[config.mk]
export PLATFORM = ihp-sg13g2
export DESIGN_NAME = msk_frame_sync_ber
export DESIGN_NICKNAME = d
export VERILOG_FILES = /design/src/rtl/msk_frame_sync_ber.sv
export SDC_FILE = /design/constraint.sdc
export NUM_CORES = 1
export LEC_CHECK = 0
export BUFFER_PORTS_ARGS = -buffer_cell sg13g2_buf_2
export CAP_MARGIN = 30
export CELL_PAD_IN_SITES_DETAIL_PLACEMENT = 1
export CELL_PAD_IN_SITES_GLOBAL_PLACEMENT = 2
export CORE_MARGIN = 24
export CORE_UTILIZATION = 40
export DETAILED_ROUTE_END_ITERATION = 8
export PLACE_DENSITY = 0.93
export SYNTH_ARGS = -nofsm -noshare
export SYNTH_HDL_FRONTEND = slang
export SYNTH_SLANG_ARGS = --single-unit
export TNS_END_PERCENT = 50
[constraint.sdc]
create_clock -name clk -period 3.92 [get_ports clk]
set_clock_uncertainty 0.15 [all_clocks]
set_input_delay 0.784 -clock clk [delete_from_list [all_inputs] [get_ports clk]]
set_output_delay 0.784 -clock clk [all_outputs]
set_load 0.01 [all_outputs]
[src/rtl/msk_frame_sync_ber.sv]
// Frame synchroniser and BER monitor for a sliced MSK bit stream carrying a known repeating pattern.
// Finds the sync word in either polarity, verifies one frame, then tracks bit and frame errors while locked.
module msk_frame_sync_ber #(
   parameter int             FDW         = 256,
   parameter logic [FDW-1:0] FIXED_DATA  = '0,
   parameter int             SYNC_W      = 32,
   parameter int             SYNC_ERR    = 0,
   parameter bit             INVERT_OK   = 1'b1,
   parameter int             LOSS_THRESH = 16,
   parameter int             LOSS_FRAMES = 2,
   parameter int             CNT_W       = 32
) (
   input  logic                     clk,
   input  logic                     rst,
   input  logic                     data_i,
   input  logic                     data_val_i,
   input  logic                     clr_i,
   output logic [1:0]               state_o,
   output logic                     locked_o,
   output logic                     inverted_o,
   output logic                     bit_err_o,
   output logic                     frame_o,
   output logic [$clog2(FDW+1)-1:0] frame_err_cnt_o,
   output logic [CNT_W-1:0]         tot_bits_o,
   output logic [CNT_W-1:0]         tot_err_o
);

   localparam int PW = $clog2(FDW);
   localparam int EW = $clog2(FDW + 1);
   localparam int DW = $clog2(SYNC_W + 1);
   localparam int BW = $clog2(LOSS_FRAMES + 1);

   localparam logic [SYNC_W-1:0] SYNC_WORD = FIXED_DATA[FDW-1 -: SYNC_W];
   localparam logic [PW-1:0]     PTR_LAST  = PW'(FDW - 1);
   localparam logic [PW-1:0]     PTR_SYNC  = PW'(SYNC_W);
   localparam logic [PW-1:0]     PTR_ONE   = {{(PW-1){1'b0}}, 1'b1};
   localparam logic [BW-1:0]     BAD_ONE   = {{(BW-1){1'b0}}, 1'b1};
   localparam logic [CNT_W-1:0]  CNT_ONE   = {{(CNT_W-1){1'b0}}, 1'b1};
   localparam logic [CNT_W-1:0]  CNT_MAX   = {CNT_W{1'b1}};

   typedef enum logic [1:0] {
      ST_SEARCH = 2'd0,
      ST_VERIFY = 2'd1,
      ST_LOCKED = 2'd2
   } state_t;

   function automatic logic [FDW-1:0] bit_reverse(input logic [FDW-1:0] v);
      logic [FDW-1:0] r;
      r = '0;
      for (int i = 0; i < FDW; i++) begin
         r[i] = v[FDW-1-i];
      end
      return r;
   endfunction

   function automatic logic [DW-1:0] hamming(input logic [SYNC_W-1:0] v);
      logic [DW-1:0] c;
      c = '0;
      for (int i = 0; i < SYNC_W; i++) begin
         c = c + {{(DW-1){1'b0}}, v[i]};
      end
      return c;
   endfunction

   // Pattern reversed so that the bit expected at pointer p sits at index p.
   localparam logic [FDW-1:0] REF_LSB = bit_reverse(FIXED_DATA);

   state_t            state_r, state_s;
   logic [SYNC_W-1:0] sreg_r, sreg_s;
   logic [PW-1:0]     ptr_r, ptr_s;
   logic              inv_r, inv_s;
   logic [EW-1:0]     acc_r, acc_s;
   logic [BW-1:0]     bad_r, bad_s;
   logic              bit_err_r, bit_err_s;
   logic              frame_r, frame_s;
   logic              locked_r, locked_s;
   logic [EW-1:0]     fec_r, fec_s;
   logic [CNT_W-1:0]  tot_bits_r, tot_bits_s;
   logic [CNT_W-1:0]  tot_err_r, tot_err_s;

   logic [SYNC_W-1:0] sreg_shift_s;
   logic [DW-1:0]     dist_norm_s;
   logic [DW-1:0]     dist_inv_s;
   logic              exp_bit_s;
   logic              mismatch_s;
   logic [EW-1:0]     acc_inc_s;
   logic              bad_frame_s;
   logic              cnt_bit_s;
   logic              cnt_err_s;

   assign sreg_shift_s = {sreg_r[SYNC_W-2:0], data_i};
   assign dist_norm_s  = hamming(sreg_shift_s ^ SYNC_WORD);
   assign dist_inv_s   = hamming(sreg_shift_s ^ ~SYNC_WORD);
   assign exp_bit_s    = REF_LSB[ptr_r] ^ inv_r;
   assign mismatch_s   = data_i ^ exp_bit_s;
   assign acc_inc_s    = acc_r + {{(EW-1){1'b0}}, mismatch_s};
   assign bad_frame_s  = int'(acc_inc_s) > LOSS_THRESH;

   // Next-state, pointer, error accumulation and counter update logic.
   always_comb begin
      state_s   = state_r;
      sreg_s    = sreg_r;
      ptr_s     = ptr_r;
      inv_s     = inv_r;
      acc_s     = acc_r;
      bad_s     = bad_r;
      bit_err_s = 1'b0;
      frame_s   = 1'b0;
      cnt_bit_s = 1'b0;
      cnt_err_s = 1'b0;

      if (data_val_i) begin
         sreg_s = sreg_shift_s;
         case (state_r)
            ST_SEARCH: begin
               // Normal polarity is tested first so it wins a tie.
               if (int'(dist_norm_s) <= SYNC_ERR) begin
                  state_s = ST_VERIFY;
                  inv_s   = 1'b0;
                  ptr_s   = PTR_SYNC;
                  acc_s   = '0;
               end else if (INVERT_OK && (int'(dist_inv_s) <= SYNC_ERR)) begin
                  state_s = ST_VERIFY;
                  inv_s   = 1'b1;
                  ptr_s   = PTR_SYNC;
                  acc_s   = '0;
               end else begin
                  state_s = ST_SEARCH;
               end
            end
            ST_VERIFY, ST_LOCKED: begin
               bit_err_s = mismatch_s;
               cnt_bit_s = (state_r == ST_LOCKED);
               cnt_err_s = (state_r == ST_LOCKED) && mismatch_s;
               if (ptr_r == PTR_LAST) begin
                  ptr_s   = '0;
                  acc_s   = '0;
                  frame_s = 1'b1;
                  if (state_r == ST_VERIFY) begin
                     state_s = bad_frame_s ? ST_SEARCH : ST_LOCKED;
                     bad_s   = '0;
                  end else if (bad_frame_s) begin
                     if (int'(bad_r) + 1 >= LOSS_FRAMES) begin
                        state_s = ST_SEARCH;
                        bad_s   = '0;
                     end else begin
                        bad_s = bad_r + BAD_ONE;
                     end
                  end else begin
                     bad_s = '0;
                  end
               end else begin
                  ptr_s = ptr_r + PTR_ONE;
                  acc_s = acc_inc_s;
               end
            end
            default: begin
               state_s = ST_SEARCH;
            end
         endcase
      end else begin
         sreg_s = sreg_r;
      end

      // A clear takes precedence over any increment landing in the same cycle.
      if (clr_i) begin
         tot_bits_s = '0;
         tot_err_s  = '0;
         fec_s      = '0;
      end else begin
         tot_bits_s = (cnt_bit_s && (tot_bits_r != CNT_MAX)) ? tot_bits_r + CNT_ONE : tot_bits_r;
         tot_err_s  = (cnt_err_s && (tot_err_r != CNT_MAX)) ? tot_err_r + CNT_ONE : tot_err_r;
         fec_s      = frame_s ? acc_inc_s : fec_r;
      end

      locked_s = (state_s == ST_LOCKED);
   end

   // State and output registers.
   always_ff @(posedge clk or posedge rst) begin
      if (rst) begin
         state_r    <= ST_SEARCH;
         sreg_r     <= '0;
         ptr_r      <= '0;
         inv_r      <= 1'b0;
         acc_r      <= '0;
         bad_r      <= '0;
         bit_err_r  <= 1'b0;
         frame_r    <= 1'b0;
         locked_r   <= 1'b0;
         fec_r      <= '0;
         tot_bits_r <= '0;
         tot_err_r  <= '0;
      end else begin
         state_r    <= state_s;
         sreg_r     <= sreg_s;
         ptr_r      <= ptr_s;
         inv_r      <= inv_s;
         acc_r      <= acc_s;
         bad_r      <= bad_s;
         bit_err_r  <= bit_err_s;
         frame_r    <= frame_s;
         locked_r   <= locked_s;
         fec_r      <= fec_s;
         tot_bits_r <= tot_bits_s;
         tot_err_r  <= tot_err_s;
      end
   end

   assign state_o         = state_r;
   assign locked_o        = locked_r;
   assign inverted_o      = inv_r;
   assign bit_err_o       = bit_err_r;
   assign frame_o         = frame_r;
   assign frame_err_cnt_o = fec_r;
   assign tot_bits_o      = tot_bits_r;
   assign tot_err_o       = tot_err_r;

endmodule

# Word level (Yosys, flattened, before mapping)
# Memory sizes are Yosys's and may differ from the RTL's.
# Index checks and enable logic that the tools add are counted.
# W data, S select, Z words.
[totals]
regBits = 129
romBits = 256
inputBits = 5
output_inout_bits = 79
elab_cells = 147
memories = 1
[memory_table]
columns = ["name", "depth", "word_bits", "read_ports", "rd_clocked_by_memory_dff", "wr", "line", "text"]
rows = [
  ["(name not given)", 256, 1, 1, 0, 0, "94", "assign exp_bit_s = REF_LSB[ptr_r] ^ inv_r;"],
]
[classes]
add_sub_neg = 68
magnitude_cmp = 5
eq_ne = 7
muxes = 38
bitwise_logic = 3
reduce_logical = 13
[op_table]
columns = ["operator", "n"]
rows = [
  ["$add A6 B1 Y6", 52],
  ["$mux W32", 4],
  ["$add A32 B1 Y32 const B", 2],
  ["$ne A32 B32 Y1 const B", 2],
  ["$mux W9", 5],
  ["$not A32 Y32", 1],
  ["$mux W8", 3],
  ["$mux W2", 9],
  ["$pmux W9 S2", 1],
  ["$pmux W8 S2", 1],
  ["$mux W1", 14],
  ["$add A5 B1 Y6", 2],
  ["$le A6 B1 Y1 const B", 2],
  ["$add A4 B1 Y5", 2],
  ["$reduce_bool A2 Y1", 5],
  ["$add A9 B1 Y9", 1],
  ["$gt A9 B5 Y1 const B", 1],
  ["$lt A8 B9 Y1 const B", 1],
  ["$reduce_and A3 Y1", 3],
  ["$add A3 B1 Y4", 2],
  ["$add A8 B1 Y8 const B", 1],
  ["$eq A8 B8 Y1 const B", 1],
  ["$add A2 B1 Y3", 2],
  ["$add A1 B1 Y2", 2],
  ["other kinds (11)", 15],
]

# Logic depth before layout (Yosys ltp)
# Gate-level depths: netlist of run 1.
[depth]
ltp_word = 38
ltp_mapped = 22
depth_no_buf = 14

# Worst setup path after synthesis of run 1
# No wires, ideal clock.
[synth_timing]
kind = "input to register"
start = "in data_i"
end = "reg acc_r[8]"
setup_ns = 0.125
t_arrival_ns = 2.957
required_ns = 3.645
path_slack_ns = 0.688
path_stages = 19
n_path_buf = 5
cell_sequence = "xnor2_1 > xnor2_1 > xnor2_1 > xnor2_1 > xor2_1 > a21o_2 > buf_8 > nand3_1 > and4_1 > buf_4 > or2_1 > buf_8 > o21ai_1 > nand4_1 > or4_1 > nand3b_1 > buf_8 > buf_16 > a22oi_1"
[synth_via]
elab_chain_len = 35
elab_cells_between_ends = 72
classes_between = "63 x add/sub; 2 x order compare; 1 x eq/ne; 3 x mux; 2 x bitwise; 1 x reduce/logical"
[synth_lines]
columns = ["item", "line", "text"]
rows = [
  ["from (decl)", "15", "input logic data_i,"],
  ["$not A32 Y32 (no source line)", "--", ""],
  ["$add A1 B1 Y2", "60", "c = c + {{(DW-1){1'b0}}, v[i]};"],
  ["$add A2 B1 Y3", "60", ""],
  ["$add A3 B1 Y4", "60", ""],
  ["$add A4 B1 Y5", "60", ""],
  ["$add A5 B1 Y6", "60", ""],
  ["$add A6 B1 Y6 (26 in a row)", "60", ""],
  ["$le A6 B1 Y1", "122", "end else if (INVERT_OK && (int'(dist_inv_s) <= SYNC_ERR)) begin"],
  ["$ne A3 B3 Y1 (no source line)", "--", ""],
  ["$reduce_and A3 Y1 (no source line)", "--", ""],
  ["to (signal assigned)", "199", "acc_r <= acc_s;"],
  ["to (decl)", "72", "logic [EW-1:0] acc_r, acc_s;"],
]
# Parallel ways exist; a longest one is shown, timed or not.
# A chain may end at the register's enable or synchronous reset.

# Final worst setup path of run 1
[layout_timing]
start = "reg sreg_r[6]"
end = "reg acc_r[3]"
[layout_via]
elab_chain_len = 29
elab_cells_between_ends = 57
classes_between = "50 x add/sub; 2 x order compare; 1 x eq/ne; 2 x mux; 1 x bitwise; 1 x reduce/logical"
[layout_lines]
columns = ["item", "line", "text"]
rows = [
  ["from (decl)", "69", "logic [SYNC_W-1:0] sreg_r, sreg_s;"],
  ["from (signal assigned)", "196", "sreg_r <= sreg_s;"],
  ["$not A32 Y32 (no source line)", "--", ""],
  ["$add A6 B1 Y6 (25 in a row)", "60", ""],
  ["$le A6 B1 Y1", "122", ""],
  ["$ne A3 B3 Y1 (no source line)", "--", ""],
  ["$reduce_and A3 Y1 (no source line)", "--", ""],
]
# Parallel ways exist; a longest one is shown, timed or not.

==> results of run 1 <==
-- final cells by class --
type                       instances  area, um^2  share of cell area
multi-input combinational        698        7317              0.4465
sequential                       128        6271              0.3826
inverter                          24       130.6            0.007971
timing repair buffer             140        1167             0.07118
clock buffer                      49        1504             0.09177
-- cell usage after synthesis (8+ instances only) --
library cell | number | share of area
inv_1 | 24 | 0.0090
nand2b_1 | 23 | 0.014
a21oi_2 | 8 | 0.0080
o21ai_1 | 41 | 0.026
buf_4 | 16 | 0.016
and3_1 | 20 | 0.017
a22oi_1 | 14 | 0.010
and2_1 | 31 | 0.019
dfrbpq_1 | 128 | 0.43
buf_1 | 52 | 0.026
nand4_1 | 24 | 0.018
a221oi_1 | 9 | 0.0090
nand2_1 | 79 | 0.039
and4_1 | 8 | 0.0080
buf_2 | 10 | 0.0062
xor2_1 | 49 | 0.049
a21oi_1 | 54 | 0.034
xnor2_1 | 60 | 0.060
or2_1 | 13 | 0.0081
nand3_1 | 41 | 0.026
nor3_1 | 21 | 0.013
a21o_1 | 13 | 0.011
mux2_1 | 29 | 0.036
nor2_1 | 123 | 0.061
-- state kept, by name (all words and copies together), names as in the netlist --
name,cells
state_o,2
ptr_r,8
acc_r,9
bad_r,1
tot_bits_o,32
locked_o,1
sreg_r,31
bit_err_o,1
frame_err_cnt_o,9
frame_o,1
inverted_o,1
tot_err_o,32
-- power groups by stage --
| stage | logic [mW] | registers (mW) | clock network, mW |
|---|---|---|---|
| 2_1_floorplan | 3.30 | 2.07 | 0 |
| 3_3_place_gp | 3.37 | 2.14 | 0 |
| 3_5_place_dp | 3.45 | 2.15 | 0 |
| 4_1_cts | 3.46 | 2.14 | 1.71 |
| 5_1_grt | 3.88 | 2.16 | 1.78 |
| 6_report | 3.48 | 2.14 | 1.70 |
-- worst max-delay path, delay by kind of cell (launching register included) --
family          cells  cell delay, ps
mux                 1             250
buf+inv             1             270
xor+xnor            5            1130
simple gates        6            1030
compound gates      2             320
flops               1             250
-- cells by family (layout without fill, tap and decap cells) --
| kind of cell | count (synthesis) | in the layout | share of synthesized area |
|---|---|---|---|
| AOI/OAI and AO/OA | 140 | 140 | 0.09892 |
| xor gates and xnor gates | 109 | 109 | 0.1087 |
| muxes | 36 | 36 | 0.04574 |
| buffers and inverters | 107 | 213 | 0.06668 |
| and+or+nand+nor | 413 | 413 | 0.2493 |
| DFF | 128 | 128 | 0.4307 |
-- metrics by stage --
stage / instance area (um^2) / hold WS, ps / total power, mW / std cells / setup slack (ps)
after floorplan: 14560 / 120.3 / 5.370 / 933 / 589.2
after global placement: 14890 / 136.4 / 5.516 / 990 / 120.2
after detailed placement: 14890 / 144.3 / 5.597 / 990 / 18.71
after CTS: 16390 / 151.0 / 7.308 / 1039 / 367.7
after global routing: 16390 / 172.1 / 7.811 / 1039 / 57.50
final: 16390 / 152.4 / 7.315 / 1039 / 377.9
-- worst max-delay path by stage --
stage | from | end | slack (ps) | cells past startpoint
after floorplan | rst | acc_r[0]$_DFFE_PP0P_ | 590 | 1
after global placement | data_i | acc_r[5]$_DFFE_PP0P_ | 120 | 16
after CTS | sreg_r[6]$_DFFE_PP0P_ | acc_r[3]$_DFFE_PP0P_ | 370 | 15
after detailed placement | data_i | acc_r[6]$_DFFE_PP0P_ | 20 | 16
final | sreg_r[6]$_DFFE_PP0P_ | acc_r[3]$_DFFE_PP0P_ | 380 | 15
after global routing | sreg_r[6]$_DFFE_PP0P_ | acc_r[6]$_DFFE_PP0P_ | 60 | 15
-- layer usage --
layer | global-route usage | routed length (um) | up-vias
Metal3 | 0.1031 | 12670 | 43
Metal2 | 0.1737 | 16070 | 3104
Metal4 | 0.0006027 | 277 | 0
Metal1 | - | - | 3447
Metal5 | 0 | 0 | -
==> out/qor.txt, run 1 <==
gr usage total: 0.06749
crit path time final: 3542 ps
IO Pins: 84
Final Setup Violations: 0
root buf cell: buf_8
Post-layout nets: 1046
share of total power in the clock network: 0.232
count of different cell masters after synthesis: 39
Hold Crit Depth: 2
Warnings, synthesis: 1
RSZ-0062 raised after global routing: false
Worst-path clk slew: 20 ps
Synth Register Bits: 128
Mapped Cells: 933
design internal power: 4.697 mW
IO Port Bufs: 83
violation count after the first detailed-route iteration: 342
Clock Sinks: 128
R2R depth: 15
max-fanout violation count: 1
n_diodes: 0
HP Class: flip-flop to flip-flop
final worst path period share: 0.9036
FMAX: 282.3 MHz
failing checks: max-fanout violations
dpl hpwl: 21810 um
Max Cap Viol: 0
most frequent cells in the layout: 128 x dfrbpq_1, 123 x nor2_1, 83 x buf_2, 79 x nand2_1, 60 x xnor2_1
CP cell instances: xnor2_1 > xor2_1 > xnor2_1 > xnor2_1 > xor2_1 > mux2_2 > a221oi_1 > nor2_1 > or3_2 > nand4_1 > nand4_1 > or4_1 > nand3b_1 > buf_1 > a21oi_2
Critical Path RT: 4000 ps
Residual DRC: 0
DR vias: 6594
syn_area_per_cell: 15.60 um^2
width of the die: 238.8 um
prevailing post-synth register cell: dfrbpq_1
Slew headroom: 0.8181
Total Wirelength: 29020 um
share of cells above drive strength 1: 0.1492
CTS tree: done
Clk Latency, worst-skew pair: 370 ps
Final ANT Viol Nets: 0
final core occ: 0.4644
Max Buffers Root-to-Sink: 3
Seq pwr share: 0.292
Sw Share: 0.3577
GRT Residual Overflow: 0
pwr dens: 446.3 nW/um^2
post-CTS setup repair buffer count: 0
Core Area: 35300 um^2
Final Hold Viols: 0
CP Capture Type: flip-flop
Top cell by count, worst path: xnor2_1
kind of critical path: flip-flop to flip-flop
FF-to-FF setup slack: 380 ps
Critical Path Max Stage Delay: 300 ps
Final Slew Violations: 0
first-pass GRT wire length: 46590 um
sequential fraction of the synthesis area: 0.4307
leakage power: 1188 nW
Post-Syn Area: 14560 um^2
# H-tree levels: 5
vias in the first global route: 7060
total negative slack: 0 ps
hold path start: ptr_r[4]$_DFFE_PP0P_
Area growth syn-to-layout: 12.57%
Hold-fix buffers, CTS: 0
Reg-to-Reg Start: sreg_r[6]$_DFFE_PP0P_
routability congestion estimate: 0.5390
Min-Delay Endpoint: ptr_r[4]$_DFFE_PP0P_
status: finished, violations left
largest net degree at the start of global routing: 17
CTS Buf Count: 49
Worst Path Max Fanout: 8
Starting Density: 0.4125
measured slew at the worst slew-check pin: 456.1 ps
Critical Path AT: 3620 ps
Syn Nets: 938
Filler cells: 2384
Die Y: 238.8 um
R2R Path End: acc_r[3]$_DFFE_PP0P_
startpoint types: flip-flop
drt pass-1 iters: 4
Critical Path Slowest Stage Cell: xor2_1
combinational power share: 0.476
initial antenna violation count: 0
Tapcells: 0
DR WL/cell: 27.93 um
post_cts resized: 0
Rows: 49
die area: 57020 um^2
Sw Pwr: 2.616 mW
vias per inst: 6.346
VDD IR max: 9542 uV
commonest non-fill, non-tap cell in the layout: dfrbpq_1
Power figures use the tool's default switching activity.
==> run 2, diff against run 1 <==
REMOVE_ABC_BUFFERS = 1   (was unset)
SLEW_MARGIN = 25   (was unset)
==> run 2 against run 1 <==
  * The run still ends with max-fanout violations unresolved
  * Critical endpoint is now acc_r[8]$_DFFE_PP0P_
  * Non-clock buffer count unchanged
  * Global-route usage about the same
  * Sequential power about the same
  * Design area about the same
  * Flip-flop and latch count unchanged
  * Combinational power about the same
  * Count of clock-buffer cells in the layout unchanged
  * First-iteration DRC count decreased by 26%
  * Largest cell class unchanged
  * Register-to-register slack improved by 130 ps
  * Total power about the same
  * Largest power group unchanged
  * Setup slack improved by 100 ps
==> out/qor.txt, run 2 (synthesis results as in run 1) <==
status: finished, violations left
failing checks: max-fanout violations
routability congestion estimate: 0.5338 (-0.96%)
critical path's top delay family: XOR/XNOR gates
violation count after the first detailed-route iteration: 253 (-26%)
Power Total: 7.313 mW (about the same)
IO Port Bufs: 83 (unchanged)
# H-tree levels: 5 (unchanged)
Placed Area: 14890 um^2 (about the same)
total negative slack: 0 ps (unchanged)
Max Cap Viol: 0 (unchanged)
Metal4 WL: 358 um (+29%)
kind of critical path: input port to flip-flop
Rows: 49 (unchanged)
share of cells above drive strength 1: 0.1501 (+0.0009625)
Max Buffers Root-to-Sink: 3 (unchanged)
RSZ-0062 raised after global routing: false
Die Y: 238.8 um (unchanged)
most frequent cells in the layout: 128 x dfrbpq_1, 123 x nor2_1, 84 x buf_2, 79 x nand2_1, 60 x xnor2_1
Detail Route Metal3 WL: 12980 um (+2.4%)
post_cts resized: 0 (unchanged)
crit path time final: 3439 ps (-103.5 ps)
FF-to-FF setup slack: 510 ps (+130 ps)
R2R Path End: acc_r[8]$_DFFE_PP0P_
Critical Path RT: 4010 ps (about the same)
root buf cell: buf_8
Final WS setup: 481.5 ps (+103.5 ps)
initial antenna violation count: 0 (unchanged)
Worst Path Max Fanout: 8 (unchanged)
post-CTS setup repair buffer count: 0 (unchanged)
Layout Cells excl Fill: 1039 (unchanged)
Post-layout nets: 1046 (unchanged)
drt pass-1 iters: 4 (unchanged)
Worst-path clk slew: 20 ps (about the same)
worst path bufs/invs: 3 (+2)
Final ANT Viol Nets: 0 (unchanged)
VDD IR max: 13640 uV (+43%)
IO Pins: 84 (unchanged)
Residual DRC: 0 (unchanged)
max-fanout violation count: 1 (unchanged)
fin area: 16390 um^2 (about the same)
vias per inst: 6.226 (-1.9%)
gr usage total: 0.06755 (about the same)
Core Area: 35300 um^2 (unchanged)
CTS Buf Count: 49 (unchanged)
DR WL/cell: 27.84 um (-0.32%)
Final Slew Violations: 0 (unchanged)
die area: 57020 um^2 (unchanged)
dpl hpwl: 22050 um (+1.1%)
Starting Density: 0.4125 (unchanged)
DRT Metal2 WL: 15590 um (-3.0%)
Min-Delay Endpoint: ptr_r[2]$_DFFE_PP0P_
first-pass GRT wire length: 46390 um (-0.43%)
Final Hold Viols: 0 (unchanged)
CP Capture Type: flip-flop
Reg-to-Reg Start: sreg_r[8]$_DFFE_PP0P_
Top cell by count, worst path: xnor2_1
CTS tree: done
Final Setup Violations: 0 (unchanged)
Filler cells: 2420 (+1.5%)
Hold Slack: 152.3 ps (-0.05900 ps)
Hold Crit Depth: 2 (unchanged)
width of the die: 238.8 um (unchanged)
Critical Path AT: 3530 ps (-90 ps)
R2R depth: 16 (+1)
CP cell instances: buf_2 > xnor2_1 > xnor2_1 > xnor2_1 > xnor2_1 > xor2_1 > mux2_2 > a221oi_1 > nor2_1 > buf_1 > nand4_1 > a21o_1 > nand4_1 > nand2b_2 > nand3b_1 > buf_1 > a22oi_1
Critical Path Slowest Stage Cell: xor2_1
largest net degree at the start of global routing: 17 (unchanged)
pwr dens: 446.2 nW/um^2 (about the same)
startpoint types: input port
GRT Residual Overflow: 0 (unchanged)
commonest non-fill, non-tap cell in the layout: dfrbpq_1
measured slew at the worst slew-check pin: 454.5 ps (-1.576 ps)
Hold-fix buffers, CTS: 0 (unchanged)
n_diodes: 0 (unchanged)
DR vias: 6469 (-1.9%)
Total Wirelength: 28920 um (-0.32%)
Clk Latency, worst-skew pair: 370 ps (about the same)
Area growth syn-to-layout: 12.59% (about the same)
Clock Sinks: 128 (unchanged)
pre-CTS setup slack: 120.2 ps (+101.5 ps)
placed cells: 990 (unchanged)
Slew headroom: 0.8187 (about the same)
final worst path period share: 0.8772 (-0.02641)
Critical Path Max Stage Delay: 300 ps (about the same)
final core occ: 0.4644 (about the same)
hold path start: ptr_r[2]$_DFFE_PP0P_
vias in the first global route: 6928 (-1.9%)
HP Class: flip-flop to flip-flop
leakage power: 1180 nW (-0.69%)
Tapcells: 0 (unchanged)
FMAX: 290.8 MHz (+3.0%)
run 2: area by class of cell:
cell class,count,area [um^2],area share
Sequential cell,128,6271,0.3826
Inverter,24,130.6,0.007970
Clock buffer,49,1504,0.09176
Timing Repair Buffer,140,1168,0.07129
Multi-Input combinational cell,698,7317,0.4464
run 2: layer usage:
metal	GRT usage	up-vias	part of all wire
Metal1	-	3447	-
Metal2	0.1673	2965	0.54
Metal3	0.1080	57	0.45
Metal4	0.001205	0	0.012
Metal5	0	-	0
run 2: worst reg2reg max path: stages, from the launching register on:
cell      delay (ps)
dfrbpq_1         230
xnor2_1          290
xor2_1           180
xnor2_1          170
xnor2_1          170
xor2_1           300
mux2_2           250
a221oi_1         200
nor2_1           120
buf_1            160
nand4_1           70
a21o_1           120
nand4_1          210
nand2b_2          70
nand3b_1         300
buf_1            200
a22oi_1           90
run 2: worst max path at each step:
stage | startpoint | end | cells after the start
3_3_place_gp | data_i | acc_r[8]$_DFFE_PP0P_ | 17
2_1_floorplan | data_i | ptr_r[0]$_DFFE_PP0P_ | 14
3_5_place_dp | data_i | acc_r[8]$_DFFE_PP0P_ | 17
6_report | data_i | acc_r[8]$_DFFE_PP0P_ | 17
5_1_grt | sreg_r[8]$_DFFE_PP0P_ | acc_r[1]$_DFFE_PP0P_ | 16
4_1_cts | sreg_r[8]$_DFFE_PP0P_ | acc_r[8]$_DFFE_PP0P_ | 16
run 2: report_power, final:
group / switching [mW] / internal [mW]
clock network: 0.484 / 1.21
registers: 0.146 / 1.99
logic: 1.99 / 1.50
total: 2.62 / 4.69
==> run 3, diff against run 2 <==
CORE_UTILIZATION = 36   (was 40)
PLACE_DENSITY = 0.88   (was 0.93)
REMOVE_ABC_BUFFERS = unset   (was 1)
clock period = 3 ns   (was 3.92 ns; I/O delays follow)
==> run 3 against run 2 <==
  * The flow still finishes with violations (max-fanout violations)
  * Count of clock-buffer cells in the layout did not move
  * Core utilization fell by 3.5 points
  * Register-to-register slack got worse by 340 ps
  * Hold slack improved by 3.9 ps
  * Flip-flop and latch count did not move
  * Critical path type is now flip-flop to flip-flop
==> out/qor.txt, run 3 (synthesis results as in run 1) <==
status: finished, violations left
failing checks: max-fanout violations
vias in the first global route: 7178 (+3.6%)
Clock Sinks: 128 (unchanged)
HP Class: flip-flop to flip-flop
violation count after the first detailed-route iteration: 324 (+28%)
Clk Latency, worst-skew pair: 380 ps (about the same)
final core occ: 0.4297 (-0.03470)
startpoint types: flip-flop
Final ANT Viol Nets: 0 (unchanged)
kind of critical path: flip-flop to flip-flop
Starting Density: 0.3692 (-0.04332)
most frequent cells in the layout: 127 x dfrbpq_1, 123 x nor2_1, 109 x buf_1, 94 x buf_2, 79 x nand2_1
dpl hpwl: 22530 um (+2.2%)
Tapcells: 0 (unchanged)
drt pass-1 iters: 4 (unchanged)
gr usage total: 0.06384 (-0.003716)
die area: 62050 um^2 (+8.8%)
# H-tree levels: 5 (unchanged)
Max Cap Viol: 0 (unchanged)
fin area: 16950 um^2 (+3.4%)
DR vias: 6709 (+3.7%)
Slew headroom: 0.8258 (+0.007022)
Post-layout nets: 1113 (+6.4%)
max-fanout violation count: 1 (unchanged)
DR WL/cell: 26.67 um (-4.2%)
total negative slack: 0 ps (unchanged)
Final Setup Violations: 0 (unchanged)
CTS Buf Count: 49 (unchanged)
Final Slew Violations: 0 (unchanged)
Total Wirelength: 29500 um (+2.0%)
vias per inst: 6.066 (-2.6%)
GRT Residual Overflow: 0 (unchanged)
Placed Area: 15360 um^2 (+3.2%)
routability congestion estimate: 0.5384 (+0.86%)
Rows: 52 (+6.1%)
IO Port Bufs: 83 (unchanged)
Worst-path clk slew: 20 ps (about the same)
Die Y: 249.1 um (+4.3%)
first-pass GRT wire length: 47410 um (+2.2%)
CP Capture Type: flip-flop
n_diodes: 0 (unchanged)
root buf cell: buf_8
crit path time final: 2832 ps
largest net degree at the start of global routing: 17 (unchanged)
Worst Path Max Fanout: 6 (-2)
Core Area: 39440 um^2 (+12%)
Max Buffers Root-to-Sink: 3 (unchanged)
CTS tree: done
initial antenna violation count: 0 (unchanged)
FMAX: 353.2 MHz
Residual DRC: 0 (unchanged)
IO Pins: 84 (unchanged)
Area growth syn-to-layout: 16.40%
Final Hold Viols: 0 (unchanged)
Filler cells: 2742 (+13%)
width of the die: 249.1 um (+4.3%)
Critical Path RT: 3100 ps (-910 ps)
final worst path period share: 0.9438
Hold Slack: 156.2 ps (+3.905 ps)
share of cells above drive strength 1: 0.1555 (+0.005371)
measured slew at the worst slew-check pin: 436.9 ps (-17.61 ps)
commonest non-fill, non-tap cell in the layout: dfrbpq_1
Hold-fix buffers, CTS: 0 (unchanged)
Critical Path AT: 2930 ps (-600 ps)
## run 3: critical path, stage by stage, from the launching register on
cell and delay (ps):
dfrbpq_1 240, xnor2_1 130, xnor2_1 160, xnor2_1 210
buf_2 140, xor2_1 130, buf_8 110, mux2_2 170
a221oi_1 200, nor2_1 110, or3_2 180, nand2_1 50
mux2_2 190, or4_1 200, nand3b_1 60, buf_4 100
buf_2 100, a21oi_1 80
## run 3: cell type report
class	instances	area (um^2)	share of cell area
clock buffer	49	1504	0.08876
inverter	24	132.5	0.007816
multi-input combinational	698	7317	0.4318
sequential	128	6272	0.3701
timing repair buffer	207	1720	0.1015
## run 3: through the flow
step / instances / setup WS (ps)
floorplan: 933 / -47.77
global placement: 1049 / -29.22
detailed placement: 1049 / -144.6
CTS: 1098 / 11.17
global route: 1106 / -15.36
finish: 1106 / 168.5
## run 3: worst paths after layout
path	endpoint	cells past startpoint	start	slack, ps
setup / recovery	ptr_r[4]$_DFFE_PP0P_	17	sreg_r[14]$_DFFE_PP0P_	170
hold reg to reg	frame_err_cnt_o[2]$_DFFE_PP0P_	2	frame_err_cnt_o[2]$_DFFE_PP0P_	160
max in group asynchronous	ptr_r[7]$_DFFE_PP0P_	5	rst	1630
hold / removal	frame_err_cnt_o[2]$_DFFE_PP0P_	2	frame_err_cnt_o[2]$_DFFE_PP0P_	160
min in group asynchronous	frame_err_cnt_o[5]$_DFFE_PP0P_	2	rst	340
setup reg to reg	ptr_r[4]$_DFFE_PP0P_	17	sreg_r[14]$_DFFE_PP0P_	170
## run 3: repair_timing
item / 4_1_cts / 5_1_grt
setup endpoints to repair: 0 / 18
gates resized for setup: 0 / 3
setup buffers: 0 / 8
## run 3: routing by layer
| metal | global-route usage | routed length, um | up-vias |
|---|---|---|---|
| Metal5 | 0 | 6 | - |
| Metal4 | 0 | 289 | 2 |
| Metal3 | 0.1005 | 13120 | 60 |
| Metal2 | 0.1611 | 16080 | 3063 |
| Metal1 | - | - | 3584 |
Power of run 3 is not shown: default switching activity piles up to over one toggle a cycle in this logic, so the estimate is an artifact.
